**config.mk**
```make
export PLATFORM = ihp-sg13g2
export DESIGN_NAME = input_conditioner
export DESIGN_NICKNAME = d
export VERILOG_FILES = /design/src/rtl/input_conditioner_pkg.sv /design/src/rtl/input_conditioner_debounce_channel.sv /design/src/rtl/input_conditioner.sv
export SDC_FILE = /design/constraint.sdc
export NUM_CORES = 1
export LEC_CHECK = 0
export BUFFER_PORTS_ARGS = -buffer_cell sg13g2_buf_2
export CORE_ASPECT_RATIO = 0.7
export CORE_UTILIZATION = 55
export CTS_CLUSTER_DIAMETER = 200
export DETAILED_ROUTE_END_ITERATION = 7
export PLACE_DENSITY = 0.83
export RECOVER_POWER = 25
export SLEW_MARGIN = 20
export SYNTH_ARGS = -nofsm -noshare
export SYNTH_HDL_FRONTEND = slang
export SYNTH_SLANG_ARGS = --single-unit
```
**constraint.sdc**
```tcl
create_clock -name clk -period 3 [get_ports clk]
set_clock_uncertainty 0.15 [all_clocks]
set_input_delay 0.15 -clock clk [delete_from_list [all_inputs] [get_ports clk]]
set_output_delay 0.15 -clock clk [all_outputs]
set_load 0.05 [all_outputs]
```
**src/rtl/input_conditioner_pkg.sv**
```systemverilog
// Shared types and defaults for the input conditioner.
// State enum, default parameters and a counter width helper.
package input_conditioner_pkg;

    typedef enum logic [1:0] {
        S_LOW,
        S_CHK_HIGH,
        S_HIGH,
        S_CHK_LOW
    } state_t;

    localparam int N_CH_DEF        = 4;
    localparam int DEBOUNCE_P_DEF  = 300;
    localparam int HOLD_T_DEF      = 2000;
    localparam int SYNC_STAGES_DEF = 2;

    // Bits needed to hold 0..max_val; never narrower than one bit.
    function automatic int cnt_width(input int max_val);
        return (max_val < 1) ? 1 : $clog2(max_val + 1);
    endfunction

endpackage

```
**src/rtl/input_conditioner_debounce_channel.sv**
```systemverilog
// One conditioned input: synchronizer, debounce FSM, edge and hold pulses.
// A release glitch returns to S_HIGH without touching the hold counter.
module debounce_channel
    import input_conditioner_pkg::*;
#(
    parameter int DEBOUNCE_P  = DEBOUNCE_P_DEF,
    parameter int HOLD_T      = HOLD_T_DEF,
    parameter int SYNC_STAGES = SYNC_STAGES_DEF
) (
    input  logic clk,
    input  logic rst,
    input  logic din,
    output logic level,
    output logic rise,
    output logic fall,
    output logic hold
);

    localparam int DW = cnt_width(DEBOUNCE_P - 1);
    localparam int HW = cnt_width(HOLD_T);
    localparam logic [DW-1:0] CNT_LAST = DW'(DEBOUNCE_P - 1);
    localparam logic [HW-1:0] HOLD_MAX = HW'(HOLD_T);

    logic [SYNC_STAGES-1:0] sync_q;
    logic                   sync;
    state_t                 state_q, state_d;
    logic [DW-1:0]          cnt_q, cnt_d;
    logic [HW-1:0]          hcnt_q, hcnt_d;
    logic                   level_q, level_d;
    logic                   rise_q, fall_q, hold_q;
    logic                   hold_d;
    logic                   enter_high;

    assign sync = sync_q[SYNC_STAGES-1];

    // Synchronizer chain for the asynchronous raw input.
    always_ff @(posedge clk or negedge rst) begin
        if (!rst) sync_q <= '0;
        else      sync_q <= {sync_q[SYNC_STAGES-2:0], din};
    end

    // Debounce next-state: candidate level must hold for DEBOUNCE_P cycles.
    always_comb begin
        state_d = state_q;
        cnt_d   = cnt_q;
        unique case (state_q)
            S_LOW: begin
                if (sync) begin
                    state_d = S_CHK_HIGH;
                    cnt_d   = '0;
                end
            end
            S_CHK_HIGH: begin
                if (!sync) begin
                    state_d = S_LOW;
                    cnt_d   = '0;
                end else if (cnt_q == CNT_LAST) begin
                    state_d = S_HIGH;
                    cnt_d   = '0;
                end else begin
                    cnt_d = cnt_q + DW'(1);
                end
            end
            S_HIGH: begin
                if (!sync) begin
                    state_d = S_CHK_LOW;
                    cnt_d   = '0;
                end
            end
            S_CHK_LOW: begin
                if (sync) begin
                    state_d = S_HIGH;
                    cnt_d   = '0;
                end else if (cnt_q == CNT_LAST) begin
                    state_d = S_LOW;
                    cnt_d   = '0;
                end else begin
                    cnt_d = cnt_q + DW'(1);
                end
            end
            default: begin
                state_d = S_LOW;
                cnt_d   = '0;
            end
        endcase
    end

    // Level, hold counter and pulse qualification from the next state.
    always_comb begin
        level_d    = (state_d == S_HIGH) || (state_d == S_CHK_LOW);
        enter_high = (state_q == S_CHK_HIGH) && (state_d == S_HIGH);
        hcnt_d     = hcnt_q;
        if (enter_high)
            hcnt_d = '0;
        else if (level_q && (hcnt_q != HOLD_MAX))
            hcnt_d = hcnt_q + HW'(1);
        hold_d = (hcnt_d == HOLD_MAX) && (hcnt_q != HOLD_MAX);
    end

    // State, counters and registered outputs.
    always_ff @(posedge clk or negedge rst) begin
        if (!rst) begin
            state_q <= S_LOW;
            cnt_q   <= '0;
            hcnt_q  <= '0;
            level_q <= 1'b0;
            rise_q  <= 1'b0;
            fall_q  <= 1'b0;
            hold_q  <= 1'b0;
        end else begin
            state_q <= state_d;
            cnt_q   <= cnt_d;
            hcnt_q  <= hcnt_d;
            level_q <= level_d;
            rise_q  <= level_d & ~level_q;
            fall_q  <= ~level_d & level_q;
            hold_q  <= hold_d;
        end
    end

    assign level = level_q;
    assign rise  = rise_q;
    assign fall  = fall_q;
    assign hold  = hold_q;

endmodule

```
**src/rtl/input_conditioner.sv**
```systemverilog
// Multi-channel input conditioner top.
// Replicates one independent debounce channel per input bit.
module input_conditioner
    import input_conditioner_pkg::*;
#(
    parameter int N_CH        = N_CH_DEF,
    parameter int DEBOUNCE_P  = DEBOUNCE_P_DEF,
    parameter int HOLD_T      = HOLD_T_DEF,
    parameter int SYNC_STAGES = SYNC_STAGES_DEF
) (
    input  logic            clk,
    input  logic            rst,
    input  logic [N_CH-1:0] din,
    output logic [N_CH-1:0] level,
    output logic [N_CH-1:0] rise,
    output logic [N_CH-1:0] fall,
    output logic [N_CH-1:0] hold
);

    for (genvar i = 0; i < N_CH; i++) begin : g_ch
        debounce_channel #(
            .DEBOUNCE_P  (DEBOUNCE_P),
            .HOLD_T      (HOLD_T),
            .SYNC_STAGES (SYNC_STAGES)
        ) u_ch (
            .clk   (clk),
            .rst   (rst),
            .din   (din[i]),
            .level (level[i]),
            .rise  (rise[i]),
            .fall  (fall[i]),
            .hold  (hold[i])
        );
    end

endmodule

```
==> results.txt, run 1 <==
RSZ-0062 raised after global routing = no
RR Endpoint = g_ch[3].u_ch.cnt_q[5]$_DFFE_PN0P_
Vias = 4215
Relative slew margins = 84.3%
Cell variety after synth = 36
CP Data Arrival Time = 1.53 ns
worst r2r src = g_ch[3].u_ch.level$_DFF_PN0_
CTS tree = done
Finished Layout Cells = 627
IR drop worst, VDD = 4.29 mV
Final Util = 60.8%
Hold WC Path Type = flop to flop
vias per cell = 6.72
Main synth FF type = dfrbpq_1
Post-CTS Setup Repair Bufs = 0
R2R Setup Slk = 1.46 ns
Rows = 29
DRT iter0 DRCs = 262
DRC violations left = 0
Post-Synthesis Cell Area = 10300 um^2
hold depth = 0
Leakage = 500 nW
Avg Cell Area, Syn = 16.8 um^2
Antenna Nets Post-Route = 0
pins over their fanout limit = 1
sequential element share of the synthesized area = 51.1%
critical path fanouts, max = 8
Nets = 631
Post-Route WL = 14500 um
grt total ovfl = 0
status = finished with violations
Net Count, Synth = 622
gpl congestion = 0.497
share of cells above drive strength 1 = 5.90%
hold slack = 0.0432 ns
fill count = 897
max-cap violation count = 0
worst skew pair latency = 0.30 ns
total track usage = 6.96%
Wirelength per Cell = 23.2 um
Hold Fails Final Rpt = 0
flops & latches, synth = 108
Setup WS post-layout = 1.46 ns
Multi-input gate area = 4210 um^2
initial antenna violation count = 0
CP Capture Type = flop
critical path type = flop to flop
Reg2Reg Depth = 5
pre-CTS WS = 1.50 ns
IO Pins = 22
period utilization = 51.3%
CTS Root Cell = buf_8
H-tree depth = 4
min-delay src = g_ch[3].u_ch.sync_q[0]$_DFF_PN0_
Yosys warning count = 1
power density cells = 298 nW/um^2
TNS Setup = 0 ns
Worst Hold Path EP = g_ch[3].u_ch.sync_q[1]$_DFF_PN0_
drt first pass iters = 4
ant diodes = 0
Post-Synthesis Cells = 616
Layout area overhead = 5.44%
Port Buffers = 21
Tapcells = 0
Slew Viols, Final = 0
fmax = 650 MHz
commonest non-fill, non-tap cells in the layout = 108 x dfrbpq_1, 59 x nor2_1, 43 x buf_1
CP startpoint kind = flop
# clock sinks = 108
Tmin final = 1.54 ns
first-pass GRT wire length = 24600 um
DIE AREA = 29800 um^2
Initial Utilization = 57.7%
largest net degree at the start of global routing = 17
Die X = 199 um
Worst-path clk slew = 0.03 ns
post-DP HPWL = 10900 um
register area = 5290 um^2
final setup violation count = 0
slew at the pin closest to its max-slew limit = 0.394 ns
die height = 150 um
Worst Path Required = 3.00 ns
cts bufs inserted = 17
failing checks = max-fanout violations
commonest non-fill, non-tap cell in the layout = dfrbpq_1
vias in the first global route = 4254
Placed Cells = 601
CTS Buffer Depth = 2
CP Launch Point = g_ch[3].u_ch.level$_DFF_PN0_
core box area = 17900 um^2
[Yosys cell counts (2+ instances only)]
cell / count / area [um^2]
a21o_1: 15 / 191
a21oi_1: 19 / 172
a221oi_1: 4 / 58.1
a22oi_1: 4 / 43.4
and2_1: 18 / 163
and3_1: 10 / 127
and4_1: 10 / 145
buf_1: 36 / 261
buf_2: 18 / 163
buf_4: 6 / 87.1
buf_8: 5 / 118
dfrbpq_1: 108 / 5290
inv_1: 31 / 169
mux2_1: 3 / 54.4
nand2_1: 33 / 240
nand2b_1: 8 / 72.6
nand3_1: 32 / 290
nand3b_1: 5 / 63.5
nand4_1: 26 / 283
nor2_1: 59 / 428
nor2_2: 5 / 54.4
nor2b_1: 6 / 54.4
nor3_1: 34 / 308
nor4_1: 9 / 98.0
nor4_2: 2 / 43.5
o21ai_1: 39 / 354
or2_1: 6 / 54.4
or3_1: 8 / 102
xnor2_1: 25 / 363
xor2_1: 26 / 377
[kinds of logic (layout without fill, tap and decap cells)]
family | Yosys count | count (layout) | synth area share, %
XOR/XNOR | 51 | 51 | 7.15
AO/OA/AOI/OAI | 82 | 82 | 8.05
AND/OR/NAND/NOR | 274 | 274 | 24.8
multiplexers | 4 | 4 | 0.719
flip-flops | 108 | 108 | 51.1
buffers and inverters | 97 | 108 | 8.15
[worst max-delay path, cell delays in order, from the launching register on]
cell and delay, ns:
dfrbpq_1 0.27, xnor2_1 0.18, nor2_1 0.21, buf_1 0.21, nand4_1 0.17, a221oi_1 0.20
[report_power, final]
part / total, mW / internal (mW) / switching [mW]
combinational: 0.0770 / 0.0258 / 0.0512
sequential: 1.98 / 1.97 / 0.0143
clock: 1.19 / 0.802 / 0.389
total: 3.25 / 2.79 / 0.454
[timing repair]
| item | in CTS | in global routing |
|---|---|---|
| gates resized for setup | 0 | 0 |
| hold buffers | 5 | 0 |
| endpoints found under the hold margin | 6 | 0 |
[how the worst max path moves through the flow]
stage / depth (start not counted) / endpoint / slack [ns]
finish: 5 / g_ch[3].u_ch.cnt_q[5]$_DFFE_PN0P_ / 1.46
global route: 5 / g_ch[3].u_ch.cnt_q[5]$_DFFE_PN0P_ / 1.36
CTS: 5 / g_ch[3].u_ch.cnt_q[5]$_DFFE_PN0P_ / 1.48
detailed placement: 5 / g_ch[3].u_ch.cnt_q[5]$_DFFE_PN0P_ / 1.50
global placement: 6 / g_ch[0].u_ch.hcnt_q[6]$_DFF_PN0_ / 1.60
floorplan: 6 / g_ch[0].u_ch.cnt_q[5]$_DFFE_PN0P_ / 1.80
[state kept, by name (all words and copies together), names as in the netlist]
register and count:
g_ch.u_ch.hcnt_q 44, g_ch.u_ch.cnt_q 36, g_ch.u_ch.sync_q 8, g_ch.u_ch.fall 4, g_ch.u_ch.hold 4, g_ch.u_ch.level 4
g_ch.u_ch.rise 4, g_ch.u_ch.state_q 4
[cell type report]
type | count | share of cell area (%)
timing repair buffer | 56 | 4.27
inverter | 31 | 1.55
multi-input combinational | 411 | 38.6
clock inverter | 4 | 0.200
clock buffer | 17 | 6.87
sequential | 108 | 48.5
[layer usage]
layer   wire (um)  global-route usage (%)
Metal2       7270                    17.0
Metal5         43                       0
Metal4        569                   0.258
Metal3       6650                    11.2
[metrics by stage]
step / total power [mW] / instance area (um^2)
3_5_place_dp: 2.07 / 10100
4_1_cts: 3.27 / 10900
5_1_grt: 3.33 / 10900
2_1_floorplan: 2.04 / 10300
6_report: 3.25 / 10900
3_3_place_gp: 2.07 / 10100
Power figures use the tool's default switching activity.
==> inputs of run 2 (changes only) <==
Settings changed: ABC_AREA from default to 1, PLACE_DENSITY 0.83 to 0.86.
Clock period 3 ns to 1.25 ns, I/O delays scaled along.
==> run 2 against run 1 <==
The run ends with max-fanout violations, negative setup slack unresolved. Routed wire length increased by 120%. Core utilization increased by 25 points. Clock power increased to 2.6 times the previous value. Die area decreased by 5.1%. Register-to-register slack got worse by 2.0 ns. Combinational power increased to 5.9 times the previous value. Critical path depth increased by 5. Global-route usage increased by 4.8 points. Sequential power increased by 140%. Final cell count increased by 61%. Worst hold slack improved by 0.0024 ns.
==> results.txt, run 2 <==
Gate power share = 5.4% (+3.0 points)
Setup WS post-layout = -0.502 ns (-1.96 ns)
worst skew pair latency = 0.31 ns (about the same)
flops & latches, synth = 108 (unchanged)
slew at the pin closest to its max-slew limit = 0.345 ns (-0.0491 ns)
CTS Root Cell = buf_8
Initial Utilization = 57.9% (+0.25 points)
Biggest register = g_ch.u_ch.hcnt_q
max reg flops = 44 (unchanged)
Hold Fails Final Rpt = 0 (unchanged)
Placed Cells = 858 (+43%)
vias in the first global route = 5836 (+37%)
final setup violation count = 69 (+69)
DIE AREA = 28300 um^2 (-5.1%)
Placed Area = 11400 um^2 (+14%)
IR drop worst, VDD = 24.2 mV (+460%)
core box area = 16700 um^2 (-6.8%)
Cell variety after synth = 31 (-14%)
Leakage = 300 nW (-40%)
power share of the clock group = 37.3% (+0.6 points)
Worst Path Required = 1.27 ns (-1.73 ns)
CTS tree = done
DRC violations left = 0 (unchanged)
Die X = 194 um (-2.7%)
most common cell in the netlist = inv_1
IO Pins = 22 (unchanged)
DRT iter0 DRCs = 1009 (+290%)
Final Util = 85.7% (+25 points)
cts bufs inserted = 17 (unchanged)
status = finished with violations
max-cap violation count = 0 (unchanged)
R2R Setup Slk = -0.50 ns (-1.96 ns)
Wirelength per Cell = 31.1 um (+34%)
Post-Synthesis Cell Area = 9680 um^2 (-6.4%)
Tapcells = 0 (unchanged)
post-DP HPWL = 13900 um (+27%)
total track usage = 11.8% (+4.8 points)
hold slack = 0.0457 ns (+0.00244 ns)
pins over their fanout limit = 1 (unchanged)
ant diodes = 0 (unchanged)
Layout area overhead = 48.0%
drt first pass iters = 5 (+1)
Worst-path clk slew = 0.03 ns (about the same)
# clock sinks = 108 (unchanged)
power density cells = 591 nW/um^2 (+98%)
largest net degree at the start of global routing = 17 (unchanged)
CP Data Arrival Time = 1.77 ns (+0.24 ns)
CTS Buffer Depth = 2 (unchanged)
Relative slew margins = 86.3% (+2.0 points)
Vias = 6684 (+59%)
Finished Layout Cells = 1009 (+61%)
Avg Cell Area, Syn = 15.5 um^2 (-7.6%)
Main synth FF type = dfrbpq_1
Net Count, Synth = 630 (+1.3%)
Antenna Nets Post-Route = 0 (unchanged)
vias per cell = 6.62 (-1.5%)
Metal2 Routed Length = 14700 um (+100%)
grt total ovfl = 0 (unchanged)
Metal4 wire len = 5200 um (+810%)
first-pass GRT wire length = 38700 um (+57%)
H-tree depth = 4 (unchanged)
area leader, netlist = dfrbpq_1
failing checks = max-fanout violations, negative setup slack
Yosys warning count = 1 (unchanged)
Top Registers = g_ch.u_ch.hcnt_q (44), g_ch.u_ch.cnt_q (36), g_ch.u_ch.sync_q (8)
Synth top cells by count = 110 x inv_1, 108 x dfrbpq_1, 91 x nor2_1
initial antenna violation count = 0 (unchanged)
TNS Setup = -10.96 ns (-10.96 ns)
Post-Synthesis Cells = 624 (+1.3%)
top-area cell type share of the netlist area = 54.6% (+3.5 points)
Tmin final = 1.75 ns (+0.214 ns)
internal power = 7.00 mW (+150%)
Sequential Power Share = 57.3% (-3.7 points)
CP Capture Type = flop
CP startpoint kind = flop
NetSw = 1.47 mW (+220%)
commonest non-fill, non-tap cell in the layout = buf_1
critical path fanouts, max = 2 (-6)
Nets = 1003 (+59%)
Rows = 28 (-3.4%)
Post-Route WL = 31400 um (+120%)
Pwr Total = 8.47 mW (+160%)
fmax = 571 MHz (-12%)
die height = 146 um (-2.5%)
RSZ-0062 raised after global routing = yes
share of cells above drive strength 1 = 33.6% (+28 points)
sequential element share of the synthesized area = 54.6% (+3.5 points)
top cells by area in the synthesized netlist = dfrbpq_1 55%, nor2_1 6.8%, inv_1 6.2%, nor3_1 4.7%, nand2_1 3.3%
Metal3 wire len = 11400 um (+71%)
Hold WC Path Type = flop to flop
post-route cell area = 14300 um^2 (+31%)
gpl congestion = 0.464 (-6.7%)
Port Buffers = 21 (unchanged)
critical path type = flop to flop
pre-CTS WS = -0.287 ns (-1.78 ns)
commonest non-fill, non-tap cells in the layout = 294 x buf_1, 86 x dfrbpq_1, 79 x inv_1
period utilization = 140% (+89 points)
switching part of the total power = 17.3% (+3.3 points)
Slew Viols, Final = 0 (unchanged)
[run 2: changes by cell type in the layout (fill, tap and decap cells not counted), moves of 35 or more]
cell and delta:
inv_1 +44, nor2_2 +55, buf_1 +251, nor3_2 +44, nand2_2 +35, buf_2 +51
[run 2: cell families (layout without fill, tap and decap cells)]
logic type                count (synthesis)  in the layout  share of synthesized area [%]
AOI/OAI and AO/OA                        50             50                           4.91
buffers and inverters                   135            520                           8.41
DFF                                     108            108                           54.6
xor gates and xnor gates                 17             17                           2.55
and+or+nand+nor                         314            314                           29.5
[run 2: critical path: stages (launching register included)]
cell	delay, ns
dfrbpq_2	0.20
inv_1	0.06
nor4_2	0.21
nand3b_1	0.21
nand2_1	0.14
nand2b_1	0.12
nand2_2	0.06
nand3_1	0.11
nor3_2	0.12
nand3_1	0.17
nor3_2	0.09
[run 2: what timing repair did]
| action | CTS | global route |
|---|---|---|
| gates resized for setup | 121 | 145 |
| hold buffers | 5 | 0 |
| endpoints found under the hold margin | 14 | 0 |
| setup buffers | 89 | 130 |
| pin swaps | 58 | 104 |
| endpoints found under the setup margin | 53 | 79 |
[run 2: path summary, 6_finish.rpt]
path,from,depth (start not counted),end
max in group asynchronous,rst,4,g_ch[3].u_ch.sync_q[0]$_DFF_PN0_
min in group asynchronous,rst,3,g_ch[3].u_ch.hcnt_q[0]$_DFF_PN0_
worst min register to register,g_ch[3].u_ch.sync_q[0]$_DFF_PN0_,0,g_ch[3].u_ch.sync_q[1]$_DFF_PN0_
worst max register to register,g_ch[2].u_ch.hcnt_q[4]$_DFF_PN0_,10,g_ch[2].u_ch.hold$_DFF_PN0_
worst min-delay path,g_ch[3].u_ch.sync_q[0]$_DFF_PN0_,0,g_ch[3].u_ch.sync_q[1]$_DFF_PN0_
worst max-delay path,g_ch[2].u_ch.hcnt_q[4]$_DFF_PN0_,10,g_ch[2].u_ch.hold$_DFF_PN0_
[run 2: area by class of cell]
cell class / instances / area (um^2)
multi-input combinational: 381 / 4160
inverter: 117 / 767
fill: 433 / 2390
clock buffer: 27 / 822
sequential: 108 / 5330
timing repair buffer: 372 / 3230
clock inverter: 4 / 21.8
[run 2: per-layer routing]
metal   vias up  share of wire [%]  GRT usage, %
Metal1     2814                  -             -
Metal2     3127                 47          30.5
Metal3      711                 36          16.4
Metal4       32                 17          1.78
Metal5        -               0.36             0
[run 2: power groups by stage]
stage	Combinational (mW)	Clock [mW]	Sequential (mW)
after floorplan	0.122	0	4.87
after global placement	0.261	0	4.86
after detailed placement	0.279	0	4.87
after CTS	0.341	3.05	4.83
after global routing	0.491	3.29	4.85
final	0.457	3.15	4.85
==> inputs of run 3 (changes only) <==
Settings changed: CTS_CLUSTER_SIZE from default to 5, PLACE_DENSITY 0.86 to 0.83, REMOVE_ABC_BUFFERS from default to 1.
Clock period 1.25 ns to 2.05 ns, I/O delays scaled along.
==> run 3 against run 2 <==
The run ends with max-fanout violations unresolved. Sequential share of layout area up 12 points. Sequential power down 39%. First-iteration DRC count down 68%. Cell area down 25%. Setup slack better by 0.82 ns. Combinational power down 70%. Non-clock buffer count down 325. Power down 43%. Via count down 38%. Final cell count down 33%. Clock power down 44%. Routed wire length down 53%.
==> results.txt, run 3 (same netlist as run 2, synthesis figures left out) <==
status = finished with violations
failing checks = max-fanout violations
Hold Fails Final Rpt = 0 (unchanged)
TNS Setup = 0 ns (+10.96 ns)
core box area = 16700 um^2 (unchanged)
Tapcells = 0 (unchanged)
final setup violation count = 0 (-100%)
Wirelength per Cell = 22.0 um (-29%)
Rows = 28 (unchanged)
IO Pins = 22 (unchanged)
ant diodes = 0 (unchanged)
Worst Hold Path EP = g_ch[1].u_ch.sync_q[1]$_DFF_PN0_
share of cells above drive strength 1 = 13.6% (-20 points)
register area = 5290 um^2 (-0.75%)
Post-Route WL = 14800 um (-53%)
Pwr Total = 4.84 mW (-43%)
RR Endpoint = g_ch[0].u_ch.hold$_DFF_PN0_
DRC violations left = 0 (unchanged)
Layout area overhead = 10.5%
Top Registers = g_ch.u_ch.hcnt_q (44), g_ch.u_ch.cnt_q (36), g_ch.u_ch.sync_q (8)
post-DP HPWL = 11500 um (-17%)
CP startpoint kind = flop
R2R Setup Slk = 0.32 ns (+0.82 ns)
critical path type = flop to flop
critical path fanouts, max = 7 (+5)
commonest non-fill, non-tap cell in the layout = inv_1
Tmin final = 1.73 ns (-0.0244 ns)
Nets = 678 (-32%)
initial antenna violation count = 0 (unchanged)
commonest non-fill, non-tap cells in the layout = 114 x inv_1, 108 x dfrbpq_1, 91 x nor2_1
Reg2Reg Depth = 10 (unchanged)
vias in the first global route = 4212 (-28%)
fmax = 579 MHz (+1.4%)
grt total ovfl = 0 (unchanged)
cts bufs inserted = 17 (unchanged)
Placed Area = 9870 um^2 (-14%)
Vias = 4152 (-38%)
Setup WS post-layout = 0.322 ns (+0.824 ns)
power density cells = 452 nW/um^2 (-23%)
Leakage = 434 nW (+45%)
Post-CTS Setup Repair Bufs = 0 (-100%)
RSZ-0062 raised after global routing = no
H-tree depth = 4 (unchanged)
total track usage = 7.55% (-4.2 points)
IR drop worst, VDD = 9.26 mV (-62%)
max-cap violation count = 0 (unchanged)
Worst-path clk slew = 0.03 ns (about the same)
CTS Root Cell = buf_8
CP Data Arrival Time = 1.73 ns (-0.04 ns)
max reg flops = 44 (unchanged)
fill count = 817 (+89%)
drt first pass iters = 5 (unchanged)
post-CTS resize count = 0 (-100%)
Final Util = 64.0% (-22 points)
Hold WC Path Type = flop to flop
Relative slew margins = 87.5% (+1.3 points)
gpl congestion = 0.462 (-0.43%)
Port Buffers = 21 (unchanged)
# clock sinks = 108 (unchanged)
post-route cell area = 10700 um^2 (-25%)
period utilization = 84.3% (-56 points)
Die X = 194 um (unchanged)
pre-CTS WS = 0.347 ns (+0.634 ns)
largest net degree at the start of global routing = 17 (unchanged)
min-delay src = g_ch[1].u_ch.sync_q[0]$_DFF_PN0_
CTS Buffer Depth = 2 (unchanged)
die height = 146 um (unchanged)
worst skew pair latency = 0.30 ns (about the same)
Slew Viols, Final = 0 (unchanged)
hold slack = 0.0404 ns (-0.00531 ns)
pins over their fanout limit = 1 (unchanged)
worst r2r src = g_ch[0].u_ch.cnt_q[5]$_DFFE_PN0P_
Biggest register = g_ch.u_ch.hcnt_q
first-pass GRT wire length = 25100 um (-35%)
Worst Path Required = 2.06 ns (+0.79 ns)
Finished Layout Cells = 674 (-33%)
DIE AREA = 28300 um^2 (unchanged)
vias per cell = 6.16 (-7.0%)
Placed Cells = 648 (-24%)
DRT iter0 DRCs = 324 (-68%)
CTS tree = done
slew at the pin closest to its max-slew limit = 0.312 ns (-0.0322 ns)
hold_buf cts = 5 (unchanged)
hold depth = 0 (unchanged)
Antenna Nets Post-Route = 0 (unchanged)
Multi-input gate area = 3580 um^2 (-14%)
Initial Utilization = 57.9% (unchanged)
CP Capture Type = flop
-- run 3: worst max-delay path by stage --
stage	startpoint	to	slack (ns)	depth (start not counted)
floorplan	g_ch[0].u_ch.level$_DFF_PN0_	g_ch[0].u_ch.hold$_DFF_PN0_	0.47	11
global placement	g_ch[0].u_ch.cnt_q[0]$_DFFE_PN0P_	g_ch[0].u_ch.hold$_DFF_PN0_	0.45	9
detailed placement	g_ch[0].u_ch.cnt_q[0]$_DFFE_PN0P_	g_ch[0].u_ch.hold$_DFF_PN0_	0.35	9
CTS	g_ch[0].u_ch.cnt_q[5]$_DFFE_PN0P_	g_ch[0].u_ch.hold$_DFF_PN0_	0.36	10
global route	g_ch[2].u_ch.cnt_q[0]$_DFFE_PN0P_	g_ch[2].u_ch.hold$_DFF_PN0_	0.15	10
finish	g_ch[0].u_ch.cnt_q[5]$_DFFE_PN0P_	g_ch[0].u_ch.hold$_DFF_PN0_	0.32	10
-- run 3: report_power, final --
| part | internal (mW) | switching (mW) | total (mW) |
|---|---|---|---|
| sequential | 2.92 | 0.0263 | 2.95 |
| clock | 1.17 | 0.581 | 1.76 |
| combinational | 0.0454 | 0.0926 | 0.138 |
-- run 3: area by class of cell --
type | instances | share of cell area (%)
sequential | 108 | 49.4
multi-input combinational | 381 | 33.4
clock buffer | 17 | 7.00
inverter | 117 | 6.17
timing repair buffer | 47 | 3.75
clock inverter | 4 | 0.203
-- run 3: routing by layer --
| metal | track usage, % | vias to the layer above | routed length, um |
|---|---|---|---|
| Metal1 | - | 2146 | - |
| Metal2 | 18.7 | 1894 | 7890 |
| Metal3 | 12.0 | 112 | 6440 |
| Metal4 | 0.108 | 0 | 519 |
| Metal5 | 0 | - | 0 |
-- run 3: critical path, stage by stage, from the launching register on --
cell,delay (ns)
dfrbpq_1,0.21
inv_1,0.05
nor2_1,0.09
and3_1,0.16
nand2_2,0.10
nor2_1,0.14
buf_1,0.19
nor3_1,0.09
nor4_1,0.14
nand3_1,0.14
nor4_2,0.11
